### src/rtl/lru_ctrl.sv
// lru_ctrl: sequencer and port arbiter for the 1-bit-per-set LRU table of the 2-way L1.
// Latency: victim_valid_o/victim_way_o one cycle after a lookup is accepted; table writes are same-cycle.
// Backpressure: req_ready_o drops while clearing or when an update claims the port. Optional macro LRU_FLUSH_EN adds flush_i.
module lru_ctrl #(
  parameter int INDEX_W = 8
) (
  input  logic               clk,
  input  logic               rst,
`ifdef LRU_FLUSH_EN
  input  logic               flush_i,
`endif
  output logic               init_done_o,
  input  logic               req_valid_i,
  input  logic [INDEX_W-1:0] req_index_i,
  output logic               req_ready_o,
  output logic               victim_valid_o,
  output logic               victim_way_o,
  input  logic               upd_valid_i,
  input  logic [INDEX_W-1:0] upd_index_i,
  input  logic               upd_way_i,
  output logic [INDEX_W-1:0] tbl_index_o,
  output logic               tbl_wr_en_o,
  output logic               tbl_wr_lru_o,
  input  logic               tbl_rd_lru_i
);

  typedef enum logic {
    INIT = 1'b0,
    RUN  = 1'b1
  } state_t;

  state_t             state;
  state_t             state_nxt;
  logic [INDEX_W-1:0] cnt;
  logic [INDEX_W-1:0] cnt_nxt;
  logic [INDEX_W-1:0] last_idx;
  logic               pending;
  logic               flush;

`ifdef LRU_FLUSH_EN
  assign flush = flush_i;
`else
  assign flush = 1'b0;
`endif

  // State, sweep counter, held table index and the lookup-in-flight flag.
  always_ff @(posedge clk) begin
    if (rst) begin
      state    <= INIT;
      cnt      <= '0;
      last_idx <= '0;
      pending  <= 1'b0;
    end else begin
      state    <= state_nxt;
      cnt      <= cnt_nxt;
      last_idx <= tbl_index_o;
      pending  <= req_valid_i & req_ready_o;
    end
  end

  // Next state: sweep every index once, then serve traffic until a flush re-clears the table.
  always_comb begin
    state_nxt = state;
    cnt_nxt   = cnt;
    case (state)
      INIT: begin
        // Counter wraps to 0 naturally after the last index.
        cnt_nxt = cnt + 1'b1;
        if (cnt == {INDEX_W{1'b1}}) begin
          state_nxt = RUN;
        end
      end
      RUN: begin
        cnt_nxt = '0;
      end
      default: begin
        state_nxt = INIT;
        cnt_nxt   = '0;
      end
    endcase
    if (flush) begin
      state_nxt = INIT;
      cnt_nxt   = '0;
    end
  end

  // Outputs: sweep writes in INIT; in RUN updates win the port, otherwise an accepted lookup reads it.
  always_comb begin
    init_done_o    = (state == RUN);
    req_ready_o    = init_done_o & ~upd_valid_i & ~flush;
    tbl_index_o    = last_idx;
    tbl_wr_en_o    = 1'b0;
    tbl_wr_lru_o   = 1'b0;
    if (state == INIT) begin
      tbl_index_o  = cnt;
      tbl_wr_en_o  = 1'b1;
    end else if (upd_valid_i) begin
      // Stored bit names the way that was not just used.
      tbl_index_o  = upd_index_i;
      tbl_wr_en_o  = 1'b1;
      tbl_wr_lru_o = ~upd_way_i;
    end else if (req_valid_i & req_ready_o) begin
      tbl_index_o  = req_index_i;
    end
    // The table read data lines up with the cycle after acceptance.
    victim_valid_o = pending;
    victim_way_o   = pending & tbl_rd_lru_i;
  end

endmodule

### config.mk
export PLATFORM = asap7
export DESIGN_NAME = lru_ctrl
export DESIGN_NICKNAME = d
export VERILOG_FILES = /design/src/rtl/lru_ctrl.sv
export SDC_FILE = /design/constraint.sdc
export NUM_CORES = 1
export LEC_CHECK = 0
export BUFFER_PORTS_ARGS = -buffer_cell BUFx4_ASAP7_75t_R
export CAP_MARGIN = 25
export CORE_MARGIN = 1
export CORE_UTILIZATION = 24
export CORNER = TC
export CTS_CLUSTER_DIAMETER = 30
export DETAILED_ROUTE_END_ITERATION = 10
export PLACE_DENSITY_LB_ADDON = 0.05
export REMOVE_ABC_BUFFERS = 1
export SETUP_SLACK_MARGIN = 5.0
export SLEW_MARGIN = 15
export SYNTH_ARGS = -nofsm -noshare
export SYNTH_HDL_FRONTEND = slang
export SYNTH_SLANG_ARGS = --single-unit
### constraint.sdc
# times in ps, capacitances in fF
create_clock -name clk -period 270 [get_ports clk]
set_input_delay 40.5 -clock clk [delete_from_list [all_inputs] [get_ports clk]]
set_output_delay 40.5 -clock clk [all_outputs]
set_load 2 [all_outputs]
### asap7_excerpts/config.mk
# Excerpt of asap7/config.mk
# A value set with ?= is a default, which the design's own settings replace.
export DONT_USE_CELLS          = *x1p*_ASAP7* *xp*_ASAP7*
export DONT_USE_CELLS          += SDF* ICG*
export MIN_ROUTING_LAYER       ?= M2
export MIN_CLK_ROUTING_LAYER   ?= M4
export MAX_ROUTING_LAYER       ?= M7
### asap7_excerpts/tech.lef
# Excerpt of asap7/lef/asap7_tech_1x_201209.lef
LAYER M2
  TYPE ROUTING ;
  DIRECTION HORIZONTAL ;
  WIDTH 0.018 ;
  PITCH 0.045 0.036 ;
END M2
LAYER M3
  TYPE ROUTING ;
  DIRECTION VERTICAL ;
  PITCH 0.036 ;
  WIDTH 0.018 ;
END M3
LAYER M4
  TYPE ROUTING ;
  DIRECTION HORIZONTAL ;
  PITCH 0.048 ;
  WIDTH 0.024 ;
END M4
LAYER M5
  TYPE ROUTING ;
  DIRECTION VERTICAL ;
  PITCH 0.048 ;
  WIDTH 0.024 ;
END M5
LAYER M6
  TYPE ROUTING ;
  DIRECTION HORIZONTAL ;
  PITCH 0.064 ;
  WIDTH 0.032 ;
END M6
LAYER M7
  TYPE ROUTING ;
  DIRECTION VERTICAL ;
  PITCH 0.064 ;
  WIDTH 0.032 ;
  TYPE ROUTING ;
  DIRECTION VERTICAL ;
END M7
# Excerpt of asap7/lef/asap7sc7p5t_28_R_1x_220121a.lef
SITE asap7sc7p5t
  CLASS CORE ;
  SIZE 0.054 BY 0.270 ;
END asap7sc7p5t
### asap7_excerpts/setRC.tcl
# Excerpt of asap7/setRC.tcl
# kohm/um and fF/um, for estimates until the routed wires are extracted.
set_layer_rc -layer M2 -resistance 4.62311E-02 -capacitance 1.84542E-01
set_layer_rc -layer M3 -resistance 3.63251E-02 -capacitance 1.53955E-01
set_layer_rc -layer M4 -resistance 2.03083E-02 -capacitance 1.89434E-01
set_layer_rc -layer M5 -resistance 1.93005E-02 -capacitance 1.71593E-01
set_layer_rc -layer M6 -resistance 1.18619E-02 -capacitance 1.76146E-01
set_layer_rc -layer M7 -resistance 1.25311E-02 -capacitance 1.47030E-01
set_wire_rc -signal -resistance 3.23151E-02 -capacitance 1.73323E-01
set_wire_rc -clock -resistance 5.13971E-02 -capacitance 1.44549E-01
### asap7_excerpts/cells.lib
/* An excerpt, not the whole library; the values are those that the flow read. Cells: for some kinds
   of gate, the type with the most instances after synthesis (run 1). It also covers part of the
   worst setup path after layout (run 1). Delay tables are given for some arcs of that path. Units
   and nominal conditions, the same in each file, are given once. Everything else is left out. */
/* asap7/lib/NLDM/asap7sc7p5t_INVBUF_RVT_TT_nldm_220122.lib.gz */
library (asap7sc7p5t_INVBUF_RVT_TT_nldm_211120) {
  delay_model : table_lookup;
  capacitive_load_unit (1,ff);
  leakage_power_unit : "1pW";
  time_unit : "1ps";
  voltage_unit : "1V";
  input_threshold_pct_fall : 50;
  input_threshold_pct_rise : 50;
  nom_temperature : 25;
  nom_voltage : 0.7;
  output_threshold_pct_fall : 50;
  output_threshold_pct_rise : 50;
  slew_lower_threshold_pct_fall : 10;
  slew_lower_threshold_pct_rise : 10;
  slew_upper_threshold_pct_fall : 90;
  slew_upper_threshold_pct_rise : 90;
  operating_conditions (PVT_0P7V_25C) {
    process : 1;
    temperature : 25;
    voltage : 0.7;
  }
  lu_table_template (delay_template_7x7_x1) {
    variable_1 : input_net_transition;
    variable_2 : total_output_net_capacitance;
  }
  cell (BUFx4f_ASAP7_75t_R) {
    area : 0.11664;
    pin (Y) {
      direction : output;
      function : "A";
      timing () {
        related_pin : "A";
        timing_sense : positive_unate;
        timing_type : combinational;
        cell_fall (delay_template_7x7_x1) {
          index_1 ("5, 10, 20, 40, 80, 160, 320");
          index_2 ("2.88, 5.76, 11.52, 23.04, 46.08, 92.16, 184.32");
          values ( \
            "17.5583, 20.5875, 25.786, 35.4786, 54.4053, 92.0389, 167.31", \
            "19.3682, 22.2991, 27.5197, 37.2111, 56.1482, 93.8248, 169.025", \
            "22.941, 25.9408, 31.1485, 40.7929, 59.7147, 97.3682, 172.606", \
            "29.1482, 32.2832, 37.5894, 47.3104, 66.2207, 103.872, 179.093", \
            "37.6572, 41.0096, 46.4767, 56.3074, 75.2479, 112.885, 188.077", \
            "49.3272, 53.0293, 58.8719, 68.9032, 87.8997, 125.603, 200.791", \
            "65.1714, 69.4228, 75.8664, 86.4103, 105.288, 142.726, 217.684" \
          );
        }
      }
    }
    pin (A) {
      direction : input;
      capacitance : 1.00419;
      rise_capacitance : 1.00419;
      fall_capacitance : 1.00375;
    }
  }
}
/* asap7/lib/NLDM/asap7sc7p5t_SEQ_RVT_TT_nldm_220123.lib */
library (asap7sc7p5t_SEQ_RVT_TT_nldm_220123) {
  lu_table_template (delay_template_7x7) {
    variable_1 : input_net_transition;
    variable_2 : total_output_net_capacitance;
  }
  cell (DFFHQNx1_ASAP7_75t_R) {
    area : 0.2916;
    leakage_power () {
      value : 229.737;
    }
    pin (QN) {
      direction : output;
      function : "IQN";
    }
    pin (CLK) {
      direction : input;
      capacitance : 0.474736;
      rise_capacitance : 0.474467;
      fall_capacitance : 0.474736;
    }
    pin (D) {
      direction : input;
      capacitance : 0.558822;
      rise_capacitance : 0.558822;
      fall_capacitance : 0.555706;
    }
    ff (IQN,IQNN) {
      clocked_on : "CLK";
      next_state : "!D";
    }
  }
  cell (DFFHQNx2_ASAP7_75t_R) {
    area : 0.30618;
    pin (QN) {
      direction : output;
      function : "IQN";
      timing () {
        related_pin : "CLK";
        timing_sense : non_unate;
        timing_type : rising_edge;
        cell_rise (delay_template_7x7) {
          index_1 ("5, 10, 20, 40, 80, 160, 320");
          index_2 ("1.44, 2.88, 5.76, 11.52, 23.04, 46.08, 92.16");
          values ( \
            "54.122, 59.7977, 68.7304, 83.0843, 107.644, 153.85, 244.986", \
            "55.8866, 61.5686, 70.4949, 84.8516, 109.411, 155.613, 246.751", \
            "59.1158, 64.8046, 73.7333, 88.09, 112.649, 158.848, 249.989", \
            "64.5483, 70.2242, 79.159, 93.5136, 118.073, 164.279, 255.417", \
            "72.0655, 77.7574, 86.6916, 101.045, 125.598, 171.812, 262.94", \
            "82.2183, 87.9174, 96.8576, 111.216, 135.762, 181.984, 273.118", \
            "95.6034, 101.281, 110.219, 124.579, 149.152, 195.349, 286.593" \
          );
        }
      }
    }
    pin (CLK) {
      direction : input;
      capacitance : 0.474859;
      rise_capacitance : 0.474859;
      fall_capacitance : 0.474516;
    }
    pin (D) {
      direction : input;
      capacitance : 0.559029;
      rise_capacitance : 0.559029;
      fall_capacitance : 0.555874;
    }
    ff (IQN,IQNN) {
      clocked_on : "CLK";
      next_state : "!D";
    }
  }
}
/* asap7/lib/NLDM/asap7sc7p5t_SIMPLE_RVT_TT_nldm_211120.lib.gz */
library (asap7sc7p5t_SIMPLE_RVT_TT_nldm_211120) {
  lu_table_template (delay_template_7x7_x1) {
    variable_1 : input_net_transition;
    variable_2 : total_output_net_capacitance;
  }
  cell (AND2x2_ASAP7_75t_R) {
    area : 0.08748;
    leakage_power () {
      value : 149.786;
    }
    pin (Y) {
      direction : output;
      function : "(A * B)";
    }
    pin (A) {
      direction : input;
      capacitance : 0.483326;
      rise_capacitance : 0.483326;
      fall_capacitance : 0.470103;
    }
    pin (B) {
      direction : input;
      capacitance : 0.526322;
      rise_capacitance : 0.526025;
      fall_capacitance : 0.526322;
    }
  }
  cell (NOR2x1_ASAP7_75t_R) {
    area : 0.08748;
    leakage_power () {
      value : 82.0628;
    }
    pin (Y) {
      direction : output;
      function : "(!A * !B)";
    }
    pin (A) {
      direction : input;
      capacitance : 1.00136;
      rise_capacitance : 0.963743;
      fall_capacitance : 1.00136;
    }
    pin (B) {
      direction : input;
      capacitance : 1.01718;
      rise_capacitance : 1.01718;
      fall_capacitance : 1.01471;
    }
  }
  cell (NOR2x2_ASAP7_75t_R) {
    area : 0.1458;
    pin (Y) {
      direction : output;
      function : "(!A * !B)";
      timing () {
        related_pin : "B";
        timing_sense : negative_unate;
        timing_type : combinational;
        cell_fall (delay_template_7x7_x1) {
          index_1 ("5, 10, 20, 40, 80, 160, 320");
          index_2 ("1.44, 2.88, 5.76, 11.52, 23.04, 46.08, 92.16");
          values ( \
            "7.57852, 10.0167, 14.8267, 24.2517, 43.0262, 80.4816, 155.398", \
            "9.17407, 11.6296, 16.5004, 25.9813, 44.7766, 82.1907, 157.094", \
            "11.8038, 14.945, 20.0166, 29.4381, 48.2054, 85.619, 160.568", \
            "15.4181, 19.7415, 26.3428, 36.6075, 55.2911, 92.6431, 167.442", \
            "20.3562, 26.1443, 35.2838, 48.8873, 69.9344, 107.437, 181.927", \
            "27.1927, 35.0518, 47.4939, 66.1956, 94.2054, 136.107, 210.979", \
            "36.7279, 47.3142, 63.9741, 89.743, 127.333, 184.934, 269.099" \
          );
        }
      }
    }
    pin (A) {
      direction : input;
      capacitance : 1.93079;
      rise_capacitance : 1.86264;
      fall_capacitance : 1.93079;
    }
    pin (B) {
      direction : input;
      capacitance : 2.05083;
      rise_capacitance : 2.05083;
      fall_capacitance : 2.04352;
    }
  }
  cell (OR3x1_ASAP7_75t_R) {
    area : 0.08748;
    leakage_power () {
      value : 98.7865;
    }
    pin (Y) {
      direction : output;
      function : "(A) + (B) + (C)";
    }
    pin (A) {
      direction : input;
      capacitance : 0.591509;
      rise_capacitance : 0.591509;
      fall_capacitance : 0.589412;
    }
    pin (B) {
      direction : input;
      capacitance : 0.553062;
      rise_capacitance : 0.541743;
      fall_capacitance : 0.553062;
    }
    pin (C) {
      direction : input;
      capacitance : 0.553348;
      rise_capacitance : 0.540973;
      fall_capacitance : 0.553348;
    }
  }
}
Use of the excerpt's cells after synthesis (run 1).
Cells by type: DFFHQNx1 (number 18, area of all instances 5.249 µm²); AND2x2 (number 15, area of all instances 1.312 µm²); NOR2x1 (number 12, area of all instances 1.050 µm²); OR3x1 (number 11, area of all instances 0.962 µm²); NOR2x2 (number 1, area of all instances 0.146 µm²); BUFx4f (number 1, area of all instances 0.117 µm²); types not in the excerpt (18) (number 57, area of all instances 6.590 µm²); all cells (number 115, area of all instances 15.426 µm²).

Cell delays on the worst setup path of the routed design (run 1). With extracted wires. A load is pins plus wire; the timer also models wire resistance, so a delay can differ from the table's value at that load.

Path kind: register to output. Launch clock arrival: 44.7 ps.

Arc by arc: DFFHQNx2 (timing arc CLK to QN, edges rise to rise, input wire delay 0.0 ps, slew at the input 31.1 ps, output load 1.98 fF, cell delay 64.2 ps, arrival at the output 108.9 ps); BUFx6f (timing arc A to Y, edges rise to rise, input wire delay 0.1 ps, slew at the input 24.0 ps, output load 9.84 fF, cell delay 25.9 ps, arrival at the output 134.9 ps); NOR2x2 (timing arc B to Y, edges rise to fall, input wire delay 0.5 ps, slew at the input 19.7 ps, output load 4.17 fF, cell delay 16.8 ps, arrival at the output 152.3 ps); OA21x2 (timing arc B to Y, edges fall to fall, input wire delay 0.6 ps, slew at the input 24.8 ps, output load 1.61 fF, cell delay 24.1 ps, arrival at the output 176.9 ps); OR3x1 (timing arc A to Y, edges fall to fall, input wire delay 0.1 ps, slew at the input 11.9 ps, output load 1.27 fF, cell delay 30.0 ps, arrival at the output 207.1 ps); BUFx4f (timing arc A to Y, edges fall to fall, input wire delay 0.2 ps, slew at the input 15.8 ps, output load 2.11 fF, cell delay 20.6 ps, arrival at the output 227.9 ps).

Arrival: 228.0 ps. Required time: 229.5 ps. Path slack: 1.5 ps.

==> results of run 1 <==
-- placed cells by master (no fill, tap or decap), drive strengths merged, types with 2 or more instances in the layout --
cell type  netlist  routed
OA21             8       8
INV              9      10
OR3             11      11
BUF              6      55
NAND2            2       2
NOR2            13      14
DFFHQN          18      18
OA31             8       8
AND2            15      15
OAI21            2       2
AND3            16      16
-- state kept, by name, summed over array words and instances, names as in the netlist --
name and flops:
last_idx 8, init_done_o 1, victim_valid_o 1, cnt 8
-- power breakdown --
part	switching [mW]	internal (mW)	total (mW)
clock	0.0248	0.0116	0.0365
combinational	0.00927	0.0164	0.0257
sequential	0.00191	0.0807	0.0826
-- layer usage --
layer	wire length (um)	global-route usage
M2	147	0.09795
M3	153	0.09019
M4	25	0.01673
M5	18	0.01872
M6	0	0
M7	0	0
-- Yosys cell counts, drive strengths merged --
cell type / count / area (um^2)
AND2: 15 / 1.312
AND3: 16 / 1.414
AO21: 1 / 0.08748
AOI21: 1 / 0.1166
BUF: 6 / 1.006
DFFHQN: 18 / 5.249
INV: 9 / 0.4374
NAND2: 2 / 0.1750
NOR2: 13 / 1.196
OA21: 8 / 0.8165
OA211: 1 / 0.1166
OA31: 8 / 1.750
OAI21: 2 / 0.2333
OR3: 11 / 0.9623
OR4: 1 / 0.1021
OR5: 1 / 0.1166
XNOR2: 1 / 0.1750
XOR2: 1 / 0.1604
-- per-stage QoR --
step                      cells  setup WS [ps]  total power, mW  cell area (um^2)  utilization
final                       224          1.462           0.1449             22.21       0.3573
after global routing        224         -9.486           0.1493             22.21       0.3573
after CTS                   223        -0.5737           0.1461             22.16       0.3566
after detailed placement    204          35.89           0.1105             19.86       0.3195
after global placement      204          37.47           0.1105             19.86       0.3195
after floorplan             109          36.46          0.09659             14.42            -
-- layout make-up --
class / count / share of cell area
Multi-Input combinational cell: 83 / 0.4130
Sequential cell: 18 / 0.2370
Tap cell: 58 / 0.07617
Timing Repair inverter: 1 / 0.004596
Clock buffer: 3 / 0.009849
Inverter: 9 / 0.02035
Timing Repair Buffer: 52 / 0.2390
-- how the worst max path moves through the flow --
| stage | start | to | slack (ps) | cells past startpoint |
|---|---|---|---|---|
| floorplan | init_done_o | tbl_index_o[0] | 36 | 3 |
| global placement | req_valid_i | tbl_index_o[1] | 37 | 5 |
| detailed placement | init_done_o | tbl_index_o[2] | 36 | 4 |
| CTS | init_done_o | tbl_index_o[7] | -0.6 | 5 |
| global route | init_done_o | tbl_index_o[0] | -9 | 5 |
| finish | init_done_o | tbl_index_o[0] | 1 | 5 |
-- timing repair --
| action | 4_1_cts | 5_1_grt |
|---|---|---|
| setup endpoints to repair | 8 | 10 |
| resized for setup | 22 | 1 |
| hold endpoints to repair | 0 | 0 |
| cloned | 2 | 0 |
| setup buffers | 14 | 2 |
| pin swaps | 10 | 0 |
-- cell families after synthesis --
group                  share of synthesized area
AO/OA/AOI/OAI                             0.2023
buffers and inverters                    0.09357
XOR/XNOR                                 0.02174
AND/OR/NAND/NOR                           0.3422
flip-flops                                0.3403
==> metrics, run 1 <==
status=finished clean; CTS tree=done; Detailed Route WL=345 um; # hold bufs at CTS=0; synth warn=1; CP peak stage delay=approximately 64 ps; RSZ-0062 raised after global routing=yes; CP arrival=228 ps; Syn Area/Cell=0.1341 um^2; clock period minus worst slack=268.5 ps; Sequential Area=approximately 5.3 um^2; Multi-input gate area=9.171 um^2; DRT iter0 DRCs=12; Overflow after GRT=0; Mapped Cells=115; critical path type=reg2out; Nets=190; drc violations=0; clk root buf=BUFx2; Hold Crit Start=rst; Highest Clock Rate=3.724 GHz; Final Cycle Share=0.9946; clock skew=3.118 ps; leakage power=24.96 nW; Synth-to-Final Area Change=43.95%; Final Hold Fails=0; H-Tree Depth=1; largest net degree at the start of global routing=18; delay-heaviest family, CP=flip-flops; antenna cells=0; Die Ht=approximately 10 um; Setup-failing EPs final=0; Seq/Total Area, Yosys=0.3403; Min-Delay Path Class=in2reg; Worst Hold End=init_done_o; DIE AREA=100.3 um^2; setup_tns=0 ps; Worst-path clk slew=31 ps; WP data required=230 ps; Die W=10.02 um; Core ar.=62.15 um^2; maximum vdd ir drop=1703 uV; share of post-route cells with drive strength above 1=0.5783; cell area after synthesis=15.43 um^2; CTS buffer count=3; number of global-route vias before repair=1263; number of synthesized register bits=18; Final Max Tran Viols=0; gpl congestion=0.5080; clock insertion delay at the later pin of the skew report=45 ps; worst slew pin tran=approximately 50 ps; CP max FO=5; Netlist cell types=24; R2R setup slack=73 ps; CP Capture Type=primary output; Core Rows=29; Fill cells=roughly 330; CP Launch Type=flip-flop; CTS sink cnt=18; Slowest-stage cell, CP=DFFHQNx2; first-pass GRT wire length=573 um; worst flop-to-flop path endpoint=init_done_o; Antenna Nets Post-Route=0; Starting Density=0.2482; slew margin rel.=0.8416; Hold Crit Depth=2; Via density=approximately 5.4; R2R Path Start=cnt[3]; P per Cell Area=6524 nW/um^2; DP HPWL=252.5 um; max-cap viol count=0; io pins=36; worst hold slack=4.664 ps; WP buf/inv=2; routed vias=1205; Register-to-Register Path Depth=3; DR pass1 iterations=2; PortBufs=35; Total Routing Usage GR=0.04587; crit-path cells=BUFx6f -> NOR2x2 -> OA21x2 -> OR3x1 -> BUFx4f; Max clock buf depth=2; Avg WL per Cell=1.540 um
Power figures use the tool's default switching activity.
==> run 2, diff against run 1 <==
==> constraint.sdc (replaced) <==
# times in ps, capacitances in fF
create_clock -name clk -period 230 [get_ports clk]
set_input_delay 34.5 -clock clk [delete_from_list [all_inputs] [get_ports clk]]
set_output_delay 34.5 -clock clk [all_outputs]
set_load 2 [all_outputs]
==> metrics, run 2 (synthesized netlist as in run 1, its figures left out) <==
Max clock buf depth=2 (unchanged); routed vias=1180 (was 1205); CTS buffer count=3 (unchanged); largest net degree at the start of global routing=18 (unchanged); DR pass1 iterations=2 (unchanged); worst hold slack=15.69 ps (was 4.664 ps); Via density=5.291 (was 5.379); violated checks=negative setup slack; status=complete, but fails checks (was finished clean); clock skew=3.055 ps (was 3.118 ps); Starting Density=0.2482 (unchanged); Overflow after GRT=0 (unchanged); DP HPWL=257.8 um (was 252.5 um); Core ar.=62.15 um^2 (unchanged); Nets=189 (was 190); Final Hold Fails=0 (unchanged); Final Max Tran Viols=0 (unchanged); CP Launch Type=flip-flop (unchanged); PortBufs=35 (unchanged); DRT iter0 DRCs=14 (was 12); Worst-path clk slew=31 ps (about the same); Fill cells=323 (was 333); io pins=36 (unchanged); critical path type=reg2out (unchanged); most frequent cells in the layout=BUFx4 (24), DFFHQNx1 (18), AND2x2 (15), AND3x1 (15) (was BUFx4 (26), DFFHQNx1 (17), AND3x1 (15), BUFx3 (15)); placed cells=205 (was 204); Power Total=168.5 uW (was 144.9 uW); CTS sink cnt=18 (unchanged); Total Routing Usage GR=0.04314 (was 0.04587); Final Cycle Share=1.164; Highest Clock Rate=3.734 GHz; final instance area=22.06 um^2 (was 22.21 um^2); number of global-route vias before repair=1170 (was 1263); CP Capture Type=primary output (unchanged); M3 routed WL=153 um (unchanged); Die W=10.02 um (unchanged); M4 WL=20 um (was 25 um); gpl congestion=0.4825 (was 0.5080); Die Ht=10.02 um (unchanged); Final Non-Filler Cells=223 (was 224); DIE AREA=100.3 um^2 (unchanged); CP max FO=5 (unchanged); setup ws final=-37.78 ps (was 1.462 ps); first-pass GRT wire length=532 um (was 573 um); P per Cell Area=7637 nW/um^2 (was 6524 nW/um^2); clock insertion delay at the later pin of the skew report=45 ps (about the same); WP data required=196 ps (was 230 ps); CP arrival=233 ps (was 228 ps); Largest regs=cnt: 8 flops, last_idx: 8 flops (unchanged); max-cap viol count=0 (unchanged); clk root buf=BUFx2 (unchanged); drc violations=0 (unchanged); worst slew pin tran=52.90 ps (was 50.69 ps); Synth-to-Final Area Change=43.00% (was 43.95%); Min-Delay Path Class=in2reg (unchanged); clock period minus worst slack=267.8 ps; share of post-route cells with drive strength above 1=0.5636 (was 0.5783); Antenna Nets Post-Route=0 (unchanged); WP buf/inv=3 (was 2); setup_tns=-302.0 ps (was 0 ps); slew margin rel.=0.8347 (was 0.8416); maximum vdd ir drop=2423 uV (was 1703 uV); CTS tree=done (unchanged); Avg WL per Cell=1.534 um (was 1.540 um); antenna cells=0 (unchanged); H-Tree Depth=1 (unchanged); Detailed Route WL=342 um (was 345 um); Area after DPL=19.95 um^2 (was 19.86 um^2); wl on M2=148 um (was 147 um); CP peak stage delay=62 ps (was 64 ps); delay-heaviest family, CP=buffers and inverters (was flip-flops); Setup-failing EPs final=11 (was 0); Core Rows=29 (unchanged); crit-path cells=BUFx3 -> NOR2x2 -> BUFx6f -> OA21x2 -> OR3x1 -> BUFx4f (was BUFx6f -> NOR2x2 -> OA21x2 -> OR3x1 -> BUFx4f); leakage power=25.11 nW (was 24.96 nW); Slowest-stage cell, CP=DFFHQNx1 (was DFFHQNx2); RSZ-0062 raised after global routing=yes (unchanged); most common cell after layout, fill and taps aside=BUFx4 (unchanged)
## run 2: cell types whose count changed in the layout (fill, tap and decap cells not counted), moves of 2 or more
cell,change
AND2x2,+4
BUFx4,-2
BUFx3,-3
NOR2x2,-2
BUFx6f,+5
AND2x4,-4
## run 2: tightest hold or removal path, delay by kind of cell
| kind | cells | cell delay (ps) |
|---|---|---|
| buffers and inverters | 2 | 36 |
| AOI/OAI and AO/OA | 1 | 8 |
## run 2: final timing paths
check                   start  slack (ps)              to  cells past startpoint
setup / recovery  init_done_o         -38  tbl_index_o[7]                      6
hold / removal            rst          16     init_done_o                      3
setup reg to reg       cnt[0]          29     init_done_o                      3
hold reg to reg        cnt[0]          71          cnt[0]                      1
## run 2: repair_timing
item	in CTS	in global routing
gates resized for setup	15	9
setup endpoints to repair	10	11
endpoints found under the hold margin	1	0
gates cloned	0	0
setup buffers	15	0
pin swaps	9	1
hold buffers	1	0
## run 2: final cells by class
class                      count  area, um^2  share of cell area
multi-input combinational     82       8.733              0.3959
timing repair buffer          53       5.642              0.2558
sequential                    18       5.249              0.2379
tap                           58       1.691             0.07667
inverter                       9      0.5249             0.02379
clock buffer                   3      0.2187            0.009914
## run 2: stage by stage
step / setup WS [ps] / utilization
floorplan: 2.463 / -
global placement: 1.756 / 0.3209
detailed placement: 0.6986 / 0.3209
CTS: -38.55 / 0.3526
global route: -47.29 / 0.3549
finish: -37.78 / 0.3549
## run 2: routing by layer
| layer | part of all wire | GRT usage |
|---|---|---|
| M7 | 0 | 0 |
| M6 | 0 | 0 |
| M5 | 0.058 | 0.02255 |
| M4 | 0.058 | 0.01306 |
| M3 | 0.45 | 0.07951 |
| M2 | 0.43 | 0.09655 |
## run 2: where the power goes
group	switching, mW	internal, mW
sequential	0.00225	0.0948
clock	0.0283	0.0137
combinational	0.0106	0.0189
total	0.0411	0.127
==> run 3, diff against run 2 <==
--- a/config.mk
+++ b/config.mk
@@ -7,6 +7,7 @@
 export LEC_CHECK = 0
 export BUFFER_PORTS_ARGS = -buffer_cell BUFx4_ASAP7_75t_R
 export CAP_MARGIN = 25
+export CORE_ASPECT_RATIO = 0.9
 export CORE_MARGIN = 1
 export CORE_UTILIZATION = 24
 export CORNER = TC
==> metrics, run 3 (synthesized netlist as in run 1, its figures left out) <==
worst slew pin tran=49.50 ps (was 52.90 ps); Die Ht=9.605 um (was 10.02 um); clock skew=4.465 ps (was 3.055 ps); Seq pwr share=0.568 (was 0.576); DIE AREA=100.4 um^2 (was 100.3 um^2); largest net degree at the start of global routing=18 (unchanged); Slowest-stage cell, CP=DFFHQNx2 (was DFFHQNx1); Antenna Nets Post-Route=0 (unchanged); Worst-path clk slew=29 ps (was 31 ps); Core Rows=27 (was 29); M3 routed WL=148 um (was 153 um); drc violations=0 (unchanged); Switching Share=0.2447 (was 0.2442); crit-path most repeated cell=BUFx6f; Net Sw Power=41.79 uW (was 41.14 uW); clock period minus worst slack=265.8 ps (was 267.8 ps); H-Tree Depth=1 (unchanged); Highest Clock Rate=3.762 GHz (was 3.734 GHz); PortBufs=35 (unchanged); Final Hold Fails=0 (unchanged); crit-path cells=BUFx6f -> BUFx6f -> AND2x4 -> OR3x1 -> BUFx4f (was BUFx3 -> NOR2x2 -> BUFx6f -> OA21x2 -> OR3x1 -> BUFx4f); worst hold slack=15.11 ps (was 15.69 ps); CP Capture Type=primary output (unchanged); Final Cycle Share=1.156 (was 1.164); CTS tree=done (unchanged); Max clock buf depth=2 (unchanged); Detailed Route WL=357 um (was 342 um); maximum vdd ir drop=1844 uV (was 2423 uV); CP peak stage delay=69 ps (was 62 ps); DRT iter0 DRCs=13 (was 14); setup_tns=-272.0 ps (was -302.0 ps); status=complete, but fails checks (unchanged); CP Launch Type=flip-flop (unchanged); internal power=128.9 uW (was 127.3 uW); gpl congestion=0.4958 (was 0.4825); Via density=5.236 (was 5.291); Clock power frac=0.243 (was 0.249); CTS sink cnt=18 (unchanged); CP max FO=4 (was 5); wl on M2=172 um (was 148 um); Avg WL per Cell=1.653 um (was 1.534 um); routed vias=1131 (was 1180); Final Max Tran Viols=0 (unchanged); P per Cell Area=7746 nW/um^2 (was 7637 nW/um^2); Overflow after GRT=0 (unchanged); DR pass1 iterations=2 (unchanged); Setup-failing EPs final=10 (was 11); most common cell after layout, fill and taps aside=BUFx4 (unchanged); Largest regs=cnt: 8 flops, last_idx: 8 flops (unchanged); Multi-input gate area=9.229 um^2 (was 8.733 um^2); DP HPWL=259.7 um (was 257.8 um); Nets=186 (was 189); Die W=10.45 um (was 10.02 um); clock insertion delay at the later pin of the skew report=45 ps (about the same); Min-Delay Path Class=in2reg (unchanged); Core ar.=61.41 um^2 (was 62.15 um^2); share of post-route cells with drive strength above 1=0.5679 (was 0.5636); critical path type=reg2out (unchanged); most frequent cells in the layout=BUFx4 (26), DFFHQNx1 (17), AND3x1 (14), NOR2x1 (12) (was BUFx4 (24), DFFHQNx1 (18), AND2x2 (15), AND3x1 (15)); dpl ws=6.086 ps (was 0.6986 ps); first-pass GRT wire length=560 um (was 532 um); Sequential Area=5.263 um^2 (was 5.249 um^2); Gate power share=0.189 (was 0.175); WP data required=196 ps (about the same); CP arrival=231 ps (was 233 ps); number of global-route vias before repair=1140 (was 1170); slew margin rel.=0.8453 (was 0.8347); io pins=36 (unchanged); Fill cells=314 (was 323); Total Routing Usage GR=0.04525 (was 0.04314); max-cap viol count=0 (unchanged); RSZ-0062 raised after global routing=yes (unchanged); clk root buf=BUFx2 (unchanged); final cell utilization of the core=0.3590 (was 0.3549); setup ws final=-35.84 ps (was -37.78 ps); Synth-to-Final Area Change=42.91% (was 43.00%); violated checks=negative setup slack (unchanged); CTS buffer count=3 (unchanged); Starting Density=0.2512 (was 0.2482); M4 WL=15 um (was 20 um); antenna cells=0 (unchanged); leakage power=24.87 nW (was 25.11 nW)
[run 3: changes by cell type in the layout (fill, tap and decap cells not counted), sizes merged]
cell | before | now
BUF | 56 | 51
NOR2 | 13 | 14
INV | 9 | 10
[run 3: critical path: cells and delay by family, from the launching register on]
kind                   cells  cell delay [ps]
DFF                        1               69
buffers and inverters      3               70
and+or+nand+nor            2               48
[run 3: timing repair]
action	CTS	global route
gates cloned	1	1
setup buffers	7	2
pin swaps	3	3
hold endpoints to repair	1	0
gates resized for setup	19	6
hold buffers	1	0
endpoints found under the setup margin	11	12
[run 3: worst paths after layout]
path	from	end	slack, ps	cells past startpoint
worst max-delay path	init_done_o	tbl_index_o[0]	-36	5
worst min-delay path	rst	init_done_o	15	3
worst max register to register	init_done_o	cnt[6]	32	5
worst min register to register	cnt[0]	cnt[0]	70	1
[run 3: stage by stage]
step / instances / total power [mW] / instance area, um^2
after global routing: 216 / 0.1766 / 22.05
after floorplan: 109 / 0.1134 / 14.42
after CTS: 213 / 0.1726 / 21.53
after detailed placement: 201 / 0.1303 / 19.89
final: 216 / 0.1708 / 22.05
after global placement: 201 / 0.1302 / 19.89
[run 3: area by class of cell]
class	count	area share
tap	54	0.07143
timing repair inverter	1	0.003968
clock buffer	3	0.009921
multi-input combinational	83	0.4187
sequential	18	0.2388
timing repair buffer	48	0.2335
inverter	9	0.02381
[run 3: power by group through the flow]
stage               Combinational, mW  Clock (mW)  Sequential (mW)
global placement               0.0292           0            0.101
floorplan                      0.0126           0            0.101
finish                         0.0323      0.0415           0.0970
CTS                            0.0323      0.0434           0.0969
detailed placement             0.0292           0            0.101
global route                   0.0337      0.0457           0.0972
[run 3: metal layers]
layer / part of all wire / track usage
M4: 0.042 / 0.01446
M5: 0.056 / 0.01862
M2: 0.48 / 0.1085
M3: 0.41 / 0.07957
M7: 0 / 0
M6: 0 / 0
